## src/rtl/hero_pkg.sv

```systemverilog
// hero_pkg: screen/sprite geometry and bomb state encoding shared by the hero game blocks.
package hero_pkg;
   localparam int SCREEN_X_MAX = 635;
   localparam int SCREEN_Y_MAX = 475;
   localparam int CHAR_HALF_W  = 13;
   localparam int CHAR_HALF_H  = 28;
   localparam int BOMB_HALF    = 10;
   // Bomb rests on the floor line of the character sprite.
   localparam int BOMB_Y_OFF   = CHAR_HALF_H - BOMB_HALF;
   localparam int BOMB_Y_MAX   = SCREEN_Y_MAX - BOMB_HALF - 1;
   typedef enum logic [1:0] {
      IDLE  = 2'd0,
      FUSE1 = 2'd1,
      FUSE2 = 2'd2,
      BLAST = 2'd3
   } bomb_state_t;
endpackage

```

## src/rtl/bomb_ctrl_rise_detect.sv

```systemverilog
// rise_detect: one-cycle pulse on the rising edge of an already synchronised level.
module rise_detect (
   input  logic clk,
   input  logic reset_n,
   input  logic din,
   output logic rise
);
   logic prev;
   always_ff @(posedge clk)
      prev <= reset_n ? din : 1'b0;
   assign rise = din & ~prev;
endmodule

```

## src/rtl/bomb_ctrl.sv

```systemverilog
// bomb_ctrl: drop, fuse timing, blast display and character hit detection for the hero's bombs.
module bomb_ctrl
   import hero_pkg::*;
#(
   parameter int STEP_FRAMES  = 30,
   parameter int BLAST_FRAMES = 15,
   parameter int BOMB_STOCK   = 6,
   parameter int BLAST_RADIUS = 40
) (
   input  logic       clk,
   input  logic       reset_n,
   input  logic       frame_tick,
   input  logic       active,
   input  logic       level_start,
   input  logic       f_key,
   input  logic [9:0] char_pos_x,
   input  logic [9:0] char_pos_y,
   output logic [9:0] bomb_pos_x,
   output logic [9:0] bomb_pos_y,
   output logic [3:0] b_cnt,
   output logic [2:0] bombs_left,
   output logic       char_hit
);
   localparam int MAX_FRAMES = (STEP_FRAMES > BLAST_FRAMES) ? STEP_FRAMES : BLAST_FRAMES;
   localparam int CW = $clog2(MAX_FRAMES + 1);
   bomb_state_t   state;
   logic [CW-1:0] frames;
   logic          drop;
   logic [10:0]   y_off;
   logic [10:0]   dx;
   logic [10:0]   dy;
   logic [10:0]   ax;
   logic [10:0]   ay;
   logic          hit;
   logic          last_frame;
   rise_detect u_rise (
      .clk     (clk),
      .reset_n (reset_n),
      .din     (f_key),
      .rise    (drop)
   );
   // Distances are 11-bit two's complement; the magnitude is compared unsigned.
   always_comb begin
      y_off      = {1'b0, char_pos_y} + 11'(BOMB_Y_OFF);
      dx         = {1'b0, char_pos_x} - {1'b0, bomb_pos_x};
      dy         = y_off - {1'b0, bomb_pos_y};
      ax         = dx[10] ? -dx : dx;
      ay         = dy[10] ? -dy : dy;
      hit        = (ax < 11'(BLAST_RADIUS)) && (ay < 11'(CHAR_HALF_H));
      last_frame = frames == ((state == BLAST) ? CW'(BLAST_FRAMES - 1) : CW'(STEP_FRAMES - 1));
   end
   always_ff @(posedge clk) begin
      if (!reset_n) begin
         state      <= IDLE;
         frames     <= '0;
         bomb_pos_x <= '0;
         bomb_pos_y <= '0;
         bombs_left <= 3'(BOMB_STOCK);
         char_hit   <= 1'b0;
      end else begin
         char_hit <= 1'b0;
         if (level_start) begin
            state      <= IDLE;
            frames     <= '0;
            bombs_left <= 3'(BOMB_STOCK);
         end else if (state == IDLE) begin
            frames <= '0;
            if (drop && active && bombs_left != 3'd0) begin
               bomb_pos_x <= char_pos_x;
               bomb_pos_y <= (y_off > 11'(BOMB_Y_MAX)) ? 10'(BOMB_Y_MAX) : y_off[9:0];
               bombs_left <= bombs_left - 3'd1;
               state      <= FUSE1;
            end
         end else if (!active) begin
            state  <= IDLE;
            frames <= '0;
         end else if (frame_tick) begin
            if (last_frame) begin
               frames   <= '0;
               state    <= (state == FUSE1) ? FUSE2 : (state == FUSE2) ? BLAST : IDLE;
               char_hit <= (state == FUSE2) && hit;
            end else begin
               frames <= frames + CW'(1);
            end
         end
      end
   end
   assign b_cnt = {2'b00, state};
endmodule

```

## config.mk

```make
export PLATFORM = ihp-sg13g2
export DESIGN_NAME = bomb_ctrl
export DESIGN_NICKNAME = d
export VERILOG_FILES = /design/src/rtl/hero_pkg.sv /design/src/rtl/bomb_ctrl_rise_detect.sv /design/src/rtl/bomb_ctrl.sv
export SDC_FILE = /design/constraint.sdc
export NUM_CORES = 1
export LEC_CHECK = 0
export BUFFER_PORTS_ARGS = -buffer_cell sg13g2_buf_4
export CAP_MARGIN = 40
export CORE_MARGIN = 24
export CORE_UTILIZATION = 45
export DETAILED_ROUTE_END_ITERATION = 8
export PLACE_DENSITY_LB_ADDON = 0.05
export SKIP_CTS_REPAIR_TIMING = 1
export SLEW_MARGIN = 20
export SYNTH_ARGS = -nofsm -noshare
export SYNTH_HDL_FRONTEND = slang
export SYNTH_HIERARCHICAL = 1
export SYNTH_SLANG_ARGS = --single-unit
```

## constraint.sdc

```tcl
create_clock -name clk -period 5.1 [get_ports clk]
set_input_delay 0.255 -clock clk [delete_from_list [all_inputs] [get_ports clk]]
set_output_delay 0.255 -clock clk [all_outputs]
set_load 0.01 [all_outputs]
```

## After elaboration in Yosys (flattened, before gate mapping)

Index checks and enable logic that the tools add are counted.

- Register bits: 32
- Latch bits: 0
- RAM bits: 0
- Memory bits (read-only): 0
- Bits of input ports: 26
- Output and inout bits: 28
- Word-level logic and storage cells: 55
- Memories kept: 0

- Add/sub/neg operators: 7
- Multiply operators: 0
- Divide/modulo/power cells: 0
- Order comparisons: 3
- Equality and inequality tests: 7
- Shifts and indexed selects: 0
- Multiplexer cells: 12
- Bitwise operators: 7
- Reduce and logical (&&, ||, !) cells: 12

Operators with widths:

| kind | number |
|---|---|
| 11-bit two-way mux | 2 |
| 11-bit negation | 2 |
| 2-bit two-way mux | 7 |
| 10-bit by 5-bit adder with 11-bit output, second input constant | 1 |
| 11-bit by 9-bit > comparator with 1-bit output, second input constant | 1 |
| 11-bit by 5-bit less-than comparator with 1-bit output, second input constant | 1 |
| 11-bit by 6-bit less-than comparator with 1-bit output, second input constant | 1 |
| 10-bit by 10-bit subtractor with 11-bit output | 1 |
| 11-bit by 10-bit subtractor with 11-bit output | 1 |
| 10-bit two-way mux | 1 |
| 5-bit two-way mux | 2 |
| 1-bit NOT | 6 |
| 3-bit AND reduction | 2 |
| 6-bit OR reduction | 1 |
| 5-bit by 1-bit adder with 5-bit output, second input constant | 1 |
| 5-bit == test | 1 |
| 2-bit == test, second input constant | 2 |
| 1-bit logical AND | 4 |
| 4-bit OR reduction | 1 |
| 3-bit by 1-bit inequality test with 1-bit output, second input constant | 1 |
| 3-bit by 2-bit inequality test with 1-bit output, second input constant | 1 |
| 3-bit nonzero test | 1 |
| 3-bit by 1-bit subtractor with 3-bit output, second input constant | 1 |
| 2-bit by 1-bit == test with 1-bit output, second input constant | 1 |
| 5 further kinds | 5 |

## Depth between registers and ports, before layout

Gate-level depths: netlist (run 1).

- Depth in word-level cells: 7
- Depth in mapped cells: 14
- Depth with buffers taken out: 11

## Cells and area by module

The synthesis (run 1) kept the hierarchy.

By module, submodules not included:

| module | times used | cells each | area an instance (um2) | seq. area each (um2) |
|---|---|---|---|---|
| bomb_ctrl | 1 | 447 | 5586.0 | 1469.7 |
| rise_detect | 1 | 4 | 78.0 | 49.0 |

## Least setup slack after synthesis (run 1)

OpenSTA, ideal clock, no wires.

- Path type: input to register
- Start point: input char_pos_x[0]
- End point: register char_hit
- Arrival time: 1770 ps
- Required time: 4980 ps
- Slack: 3210 ps
- Stages: 13
- Buffers on the path: 2
- Path through: nand2b_2 a221oi_1 o21ai_1 buf_4 and3_1 a221oi_1 nor2_2 a221oi_1 buf_2 and3_2 a21oi_2 a22oi_1 and4_1

- Word-level cells in the longest chain between the ends: 6

Ends and longest elaborated chain:

| item | RTL line | source |
|---|---|---|
| from (decl) | bomb_ctrl.sv:16 | `input logic [9:0] char_pos_x,` |
| 10-bit by 10-bit subtractor with 11-bit output * | bomb_ctrl.sv:45 | `dx = {1'b0, char_pos_x} - {1'b0, bomb_pos_x};` |
| 11-bit negation | bomb_ctrl.sv:47 | `ax = dx[10] ? -dx : dx;` |
| 11-bit two-way mux * | bomb_ctrl.sv:47 |  |
| 11-bit by 6-bit less-than comparator with 1-bit output * | bomb_ctrl.sv:49 | `hit = (ax < 11'(BLAST_RADIUS)) && (ay < 11'(CHAR_HALF_H));` |
| 1-bit logical AND * | bomb_ctrl.sv:49 |  |
| 1-bit logical AND * | bomb_ctrl.sv:81 | `char_hit <= (state == FUSE2) && hit;` |
| to (signal assigned) | bomb_ctrl.sv:81 |  |
| to (decl) | bomb_ctrl.sv:22 | `output logic char_hit` |

Every way passes the cells marked *; elsewhere a longest branch is shown, timed or not.
A chain may end at the register's enable or synchronous reset.

## Worst setup path in the final report (run 1)

- Start point: register bomb_pos_x[1]
- End point: register char_hit

- Word-level cells in the longest chain between the ends: 6

Ends and longest elaborated chain:

| item | RTL line | source |
|---|---|---|
| from (decl) | bomb_ctrl.sv:18 | `output logic [9:0] bomb_pos_x,` |
| from (signal assigned) | bomb_ctrl.sv:69 | `bomb_pos_x <= char_pos_x;` |
| 10-bit by 10-bit subtractor with 11-bit output * | bomb_ctrl.sv:45 |  |
| 11-bit negation | bomb_ctrl.sv:47 |  |
| 11-bit two-way mux * | bomb_ctrl.sv:47 |  |
| 11-bit by 6-bit less-than comparator with 1-bit output * | bomb_ctrl.sv:49 |  |
| 1-bit logical AND * | bomb_ctrl.sv:49 |  |
| 1-bit logical AND * | bomb_ctrl.sv:81 |  |

Marks and branches as above.

==> flow_summary.toml, run 1 <==
[run_status]
run_status = "complete, no violations"

[setup_path]
required_ns = 5.21
endpoint_kind = "register"
start_kind = "register"
worstPathArrival_ns = 2.41
cp_slowest_cell = "a221oi_1"
crit_chain = "nand2b_1 -> a221oi_1 -> o21ai_1 -> and3_1 -> a221oi_1 -> nor2_2 -> a221oi_1 -> and3_2 -> a21oi_2 -> a22oi_1 -> and4_1"
worst_path_largest_cell_delay_ns = 0.39
timing_worst_setup_path_type = "reg2reg"
cp_common_cell = "a221oi_1"
path_max_fanout = 6

[timing]
tightest_slew_ns = 0.736
fin_setup_tns_ns = 0
hold_violations = 0
maxSlewViolCount = 0
finalSetupViolCount = 0
rsz0062_at_grt = "false"
relSlewSlack_pct = 70.6
fmax_ghz = 0.435
fin_worst_skew_ns = 0.00450
fin_crit_ns = 2.30
fin_crit_sh_pct = 45.1
drv_fanout = 0

[synthesis]
synth_comb_area_leader = "simple AND/OR/NAND/NOR gates"
synth_cells = 451
yosys_register_bits = 31
synthMuxAreaShare_pct = 5.16
syn-cell-area_sq_um = 5660
synth_warnings = 4
synth_compound_area_share_pct = 18.3
yosys.area_share.simple_pct = 34.5
syn_area_per_cell_sq_um = 12.6
ys_seq_area_share_pct = 26.8
synth.distinct_cells = 38
synth_xor_area_share_pct = 6.92

[die]
ios = 54
start_util_pct = 46.2
dieArea_sq_um = 25700
well_tap_count = 0
core_area_sq_um = 12300
rows = 29
die_w_microns = 160
fp.dieH_microns = 160

[finish]
final_cell_mix = "buf_4, o21ai_1, nor2_1"
num_antenna_cells = 0
layout-drive-gt1-share_pct = 13.2
final_util_pct = 53.1
nets = 542
n_fill_cell = 759
final_common_cell = "buf_4"
area_delta_synth_final_pct = 14.8

[pwr]
finalPower_mw = 0.574
pwr_density_cell_nw_per_um2 = 88.2
ir_drop_v = 0.00171
p_leak_nw = 382

[global_route]
grt_use_total_pct = 6.15
grt_max_degree = 9
grt_pass1_vias = 3136
grt_pass1_wl_microns = 18500
gr-total-overflow = 0
grt_antenna_before_repair = 0

[routing]
wl_metal3_microns = 4810
vias = 3079
post-route-drc-count = 0
drtIter0Drc = 242
antenna_left = 0
totalWireLength_microns = 11300
drtPass1Iterations = 4
dr_wl_metal4_microns = 236
metal2Wirelength_microns = 6240
routedWlPerCell_microns = 21.9
via_per_inst = 5.98

[flow_run]
drv_cap = 0

[placed_design]
dpl.hpwl_microns = 9120
gp_congestion = 0.497
numPortBuffers = 50

[clock_network]
cts_sinks = 31
cts_buffer_depth = 2
cts_tree = "done"
root_buffer = "buf_4"
ctsHtreeMaxLevel = 3
cts_made_buffers = 9
clock_latency_ns = 0.22
clkTransAtPathRegs_ns = 0.04

[worst_hold_path]
min_path_type = "in2reg"
-- through the flow --
step           instances  hold slack [ns]  setup WS, ns  area (sq um)
2_1_floorplan        482            0.309          3.21          5890
3_3_place_gp         505            0.326          2.69          6370
3_5_place_dp         505            0.328          2.63          6370
4_1_cts              515            0.171          2.80          6500
5_1_grt              515            0.163          2.54          6500
6_report             515            0.181          2.80          6500
-- where the power goes --
part / internal (mW) / switching, mW
logic: 0.0499 / 0.0581
registers: 0.333 / 0.00482
clock network: 0.0650 / 0.0623
-- worst max-delay path, delay by kind of cell (launching register included) --
kind	cells	cell delay, ns
compound gates	6	1.21
simple gates	5	0.75
flops	1	0.22
-- layer usage --
layer | part of all wire [%] | track usage, % | up-vias
Metal4 | 2.1 | 0 | 0
Metal5 | 0 | 0 | -
Metal3 | 43 | 9.52 | 57
Metal2 | 55 | 15.8 | 1352
Metal1 | - | - | 1670
-- logic make-up after synthesis --
logic type             count (synthesis)
buffers and inverters                 60
XOR/XNOR                              27
multiplexers                          15
other                                  3
flip-flops                            31
AO/OA/AOI/OAI                        101
AND/OR/NAND/NOR                      214
-- flip-flops by register name (all words and copies together), names as in the netlist --
name and cells:
frames 5, bomb_pos_y 9, u_rise/prev 1, bombs_left 3, state 2, char_hit 1, bomb_pos_x 10
-- cells in the mapped netlist --
cell type	n	area (sq um)
nor2b_2	1	12.7
nor2_1	37	269
inv_1	20	109
mux2_1	14	254
buf_2	7	63.5
dfrbpq_1	31	1520
nor3_1	15	136
o21ai_1	39	354
or2_1	8	72.6
nand2b_1	17	154
and4_1	4	58.1
tiehi	2	14.5
nor4_2	2	43.5
mux4_1	1	38.1
a221oi_1	11	160
and3_2	1	12.7
tielo	1	7.26
nand3_1	21	191
nor2b_1	25	227
and2_1	23	209
a21oi_1	28	254
xnor2_1	20	290
a21o_1	7	88.9
nand4_1	10	109
nor4_1	1	10.9
nand2_1	33	240
a21oi_2	2	29.0
buf_8	1	23.6
buf_4	3	43.5
or4_1	4	58.1
xor2_1	7	102
nor2_2	1	10.9
buf_1	29	210
nand3b_1	3	38.1
nand2_2	1	10.9
and3_1	6	76.2
a22oi_1	14	152
nand2b_2	1	14.5
-- worst paths after layout --
path	from	endpoint	slack (ns)	cells after the start
hold reg to reg	frames[4]	frames[4]	0.34	2
setup / recovery	bomb_pos_x[1]	char_hit	2.80	11
setup reg to reg	bomb_pos_x[1]	char_hit	2.80	11
hold / removal	f_key	u_rise/prev	0.18	2
-- area by class of cell --
cell class              instances  area, sq um  area share (%)
inverters                      20          109            1.67
clock inverters                 1         5.44          0.0837
clock buffers                   9          131            2.01
multi-input cells             357         3670            56.5
repair buffers                 63          820            12.6
tie cells                      34          247            3.79
flip-flops and latches         31         1520            23.3
No activity file was read; power rests on OpenSTA's default activity.
==> run 2, diff against run 1 <==
Clock period 5.1 ns to 2.16 ns, I/O delays scaled along.
==> flow_summary.toml, run 2 (same netlist as run 1, synthesis figures left out) <==
[run_status]
run_status = "complete, no violations"

[timing]
maxSlewViolCount = 0
drv_fanout = 0
relSlewSlack_pct = 83.7
fin_crit_sh_pct = 92.1
finalSetupViolCount = 0
fin_setup_tns_ns = 0
fin_crit_ns = 1.99
fmax_ghz = 0.503
rsz0062_at_grt = "false"
hold_violations = 0
fin_worst_skew_ns = 0.00459
tightest_slew_ns = 0.408

[finish]
layout-drive-gt1-share_pct = 13.8
final_cell_mix = "buf_4, o21ai_1, nor2_1"
nets = 556
final_common_cell = "buf_4"
stdcell_area_sq_um = 6630
num_antenna_cells = 0
largest_reg_flops = 10
largest_register = "bomb_pos_x"
area_delta_synth_final_pct = 17.0
top_regs = "bomb_pos_x: 10 flops, bomb_pos_y: 9 flops, frames: 5 flops"

[die]
well_tap_count = 0
rows = 29
core_area_sq_um = 12300
die_w_microns = 160
fp.dieH_microns = 160
ios = 54
start_util_pct = 46.2
dieArea_sq_um = 25700

[global_route]
grt_use_total_pct = 6.15
grt_pass1_vias = 3101
grt_max_degree = 9
use_metal2_pct = 15.6
metal4_usage_pct = 0
top_usage_layer = "Metal2"
grt_pass1_wl_microns = 18500
grt_antenna_before_repair = 0
globalRoutemetal3Util_pct = 9.66
gr-total-overflow = 0

[routing]
drtPass1Iterations = 4
drtIter0Drc = 213
wl_metal3_microns = 5090
antenna_left = 0
vias = 3120
dr_wl_metal4_microns = 210
post-route-drc-count = 0
via_per_inst = 5.90
metal2Wirelength_microns = 6230
routedWlPerCell_microns = 21.8
totalWireLength_microns = 11500

[setup_path]
path_max_fanout = 8
rr_startpoint = "bomb_pos_y[1]"
cp_slowest_cell = "dfrbpq_1"
required_ns = 2.26
timing_worst_setup_path_type = "reg2reg"
endpoint_kind = "register"
crit_chain = "inv_1 -> nor2_1 -> a221oi_1 -> buf_1 -> nor2b_1 -> mux2_1 -> mux4_1 -> nand3_1 -> and2_1 -> or4_1 -> a22oi_1 -> and4_1"
worstPathArrival_ns = 2.09
worstSetupStartpoint = "bomb_pos_y[1]"
worst_path_largest_cell_delay_ns = 0.25
start_kind = "register"

[clock_network]
cts_buffer_depth = 2
ctsHtreeMaxLevel = 3
root_buffer = "buf_4"
cts_sinks = 31
cts_made_buffers = 9
cts_tree = "done"
clkTransAtPathRegs_ns = 0.04
clock_latency_ns = 0.22

[pwr]
power_frac_seq_pct = 58.8
p_leak_nw = 375
switching_share_pct = 21.8
comb_power_share_pct = 19.1
p_sw_mw = 0.296
ir_drop_v = 0.00358
pwr_density_cell_nw_per_um2 = 205
p_int_mw = 1.06
clockPowerShare_pct = 22.1

[flow_run]
drv_cap = 0

[placed_design]
numPortBuffers = 50
gp_congestion = 0.495
dpl.hpwl_microns = 9310
post_dp_cell_area_sq_um = 6460

[worst_hold_path]
min-delay-start = "f_key"
min_path_type = "in2reg"
[run 2: worst paths after layout]
kind | endpoint | slack [ns] | cells past startpoint
worst max register to register | char_hit | 0.17 | 12
worst min register to register | frames[4] | 0.35 | 2
worst max-delay path | char_hit | 0.17 | 12
worst min-delay path | u_rise/prev | 0.04 | 2
[run 2: worst max-delay path, delay by kind of cell (launching register included)]
family	cells	cell delay, ns
AO/OA/AOI/OAI	2	0.30
buffers and inverters	2	0.27
flip-flops	1	0.25
multiplexers	2	0.29
AND/OR/NAND/NOR	6	0.75
[run 2: layer usage]
metal	vias to the layer above	share of wire [%]
Metal4	0	1.8
Metal2	1377	54
Metal3	47	44
Metal5	-	0
Metal1	1696	-
[run 2: power by group through the flow]
stage	registers, mW	logic [mW]	clock network, mW
2_1_floorplan	0.802	0.183	0
3_3_place_gp	0.806	0.255	0
3_5_place_dp	0.807	0.257	0
4_1_cts	0.797	0.258	0.321
5_1_grt	0.798	0.290	0.348
6_report	0.798	0.259	0.300
[run 2: metrics by stage]
step	utilization, %	setup WS [ns]	cells	hold WS [ns]	power (mW)
floorplan	-	0.297	482	0.195	0.985
global placement	52.7	0.199	516	0.265	1.06
detailed placement	52.7	0.112	516	0.267	1.06
CTS	53.8	0.103	526	0.0238	1.38
global route	54.0	0.00300	529	0.00382	1.44
finish	54.0	0.171	529	0.0396	1.36
[run 2: layout make-up]
class                           instances  area, sq um
Timing Repair Buffer                   77          931
Inverter                               20          109
Clock buffer                            9          131
Clock inverter                          1         5.44
Multi-Input combinational cell        357         3690
Tie cell                               34          247
Fill cell                             768         5630
Sequential cell                        31         1520
==> run 3, diff against run 2 <==
Settings changed: CORE_MARGIN 24 to 18, TNS_END_PERCENT set to 30.
==> flow_summary.toml, run 3 (same netlist as run 1, synthesis figures left out) <==
[timing]
tightest_slew_ns = 0.361
rsz0062_at_grt = "false"
fin_worst_skew_ns = 0.00460
fin_setup_tns_ns = 0
finalSetupViolCount = 0
maxSlewViolCount = 0
relSlewSlack_pct = 85.6
fin_crit_ns = 1.97
fin_crit_sh_pct = 91.0
fmax_ghz = 0.509
drv_fanout = 0
hold_violations = 0
setup_slack_ns = 0.194

[routing]
post-route-drc-count = 0
routedWlPerCell_microns = 21.2
metal2Wirelength_microns = 6180
wl_metal3_microns = 4740
drtIter0Drc = 268
dr_wl_metal4_microns = 265
vias = 3094
antenna_left = 0
via_per_inst = 5.86
totalWireLength_microns = 11200
drtPass1Iterations = 4
highest_layer = "Metal5"

[pwr]
p_leak_nw = 380
pwr_density_cell_nw_per_um2 = 205
ir_drop_v = 0.00196

[global_route]
gr-total-overflow = 0
grt_pass1_wl_microns = 17800
grt_max_degree = 9
grt_use_total_pct = 6.99
grt_antenna_before_repair = 0
grt_pass1_vias = 3010

[setup_path]
r2r_slack_ns = 0.19
worstPathArrival_ns = 2.07
critPathBufInv = 0
path_max_fanout = 5
timing_worst_setup_path_type = "reg2reg"
start_kind = "register"
cp_slowest_cell = "mux2_1"
endpoint_kind = "register"
worst_path_largest_cell_delay_ns = 0.24
cp_top_family = "simple AND/OR/NAND/NOR gates"
required_ns = 2.27
crit_chain = "nor2b_2 -> nand4_1 -> a221oi_1 -> a221oi_1 -> and4_1 -> a21oi_2 -> mux2_1 -> nor4_2 -> a22oi_1 -> o21ai_1 -> and4_1"

[finish]
layout-drive-gt1-share_pct = 14.4
seq_area_sq_um = 1520
top_regs = "bomb_pos_x: 10 flops, bomb_pos_y: 9 flops, frames: 5 flops"
nets = 555
final_util_pct = 54.0
area_delta_synth_final_pct = 16.8
largest_register = "bomb_pos_x"
multi_input_area_sq_um = 3680
largest_reg_flops = 10
num_antenna_cells = 0
n_fill_cell = 740
final_cell_mix = "buf_4, o21ai_1, nor2_1"
final_common_cell = "buf_4"

[worst_hold_path]
min_path_type = "in2reg"

[clock_network]
cts_sinks = 31
cts_tree = "done"
cts_made_buffers = 9
clkTransAtPathRegs_ns = 0.04
cts_buffer_depth = 2
clock_latency_ns = 0.22
ctsHtreeMaxLevel = 3
root_buffer = "buf_4"

[die]
dieArea_sq_um = 22000
well_tap_count = 0
core_area_sq_um = 12300
fp.dieH_microns = 148
start_util_pct = 46.2
ios = 54
die_w_microns = 148
rows = 29

[placed_design]
dpl.hpwl_microns = 8870
place_ws_ns = 0.131
numPortBuffers = 50
gp_congestion = 0.468

[run_status]
run_status = "complete, no violations"

[flow_run]
drv_cap = 0
==> run 3: changes by cell type in the layout (fill, tap and decap cells not counted) <==
cell / previous run / this run
buf_4: 60 / 59
buf_1: 25 / 21
mux2_2: 1 / 0
buf_2: 1 / 5
dfrbpq_1: 31 / 30
dfrbpq_2: 0 / 1
mux2_1: 13 / 14
==> run 3: final cells by class <==
cell class	count	area share (%)
flip-flops and latches	31	23.0
repair buffers	76	14.0
multi-input cells	357	55.6
clock buffers	9	1.97
clock inverters	1	0.0822
inverters	20	1.64
tie cells	34	3.73
==> run 3: metrics by stage <==
stage	power, mW	std cells	hold WS (ns)	area, sq um
finish	1.36	528	0.0371	6620
detailed placement	1.06	514	0.270	6440
global placement	1.06	514	0.266	6440
CTS	1.37	524	0.0243	6580
global route	1.43	528	0.0118	6620
floorplan	0.985	482	0.195	5890
==> run 3: path summary, 6_finish.rpt <==
check             depth (start not counted)          start          end
setup reg to reg                         11  bomb_pos_y[0]     char_hit
setup / recovery                         11  bomb_pos_y[0]     char_hit
hold / removal                            2          f_key  u_rise/prev
hold reg to reg                           2      frames[4]    frames[4]
==> run 3: power by group <==
| group | switching (mW) | internal, mW |
|---|---|---|
| clock network | 0.149 | 0.154 |
| registers | 0.0123 | 0.787 |
| logic | 0.137 | 0.121 |
==> run 3: worst register-to-register path: stages (launching register included) <==
cell and delay, ns:
dfrbpq_1 0.23, nor2b_2 0.17, nand4_1 0.15, a221oi_1 0.17, a221oi_1 0.08, and4_1 0.15, a21oi_2 0.13, mux2_1 0.24
nor4_2 0.18, a22oi_1 0.09, o21ai_1 0.11, and4_1 0.16
==> run 3: per-layer routing <==
layer / track usage, % / up-vias
Metal1: - / 1691
Metal3: 11.1 / 60
Metal5: 0 / -
Metal4: 0.0634 / 2
Metal2: 17.6 / 1341
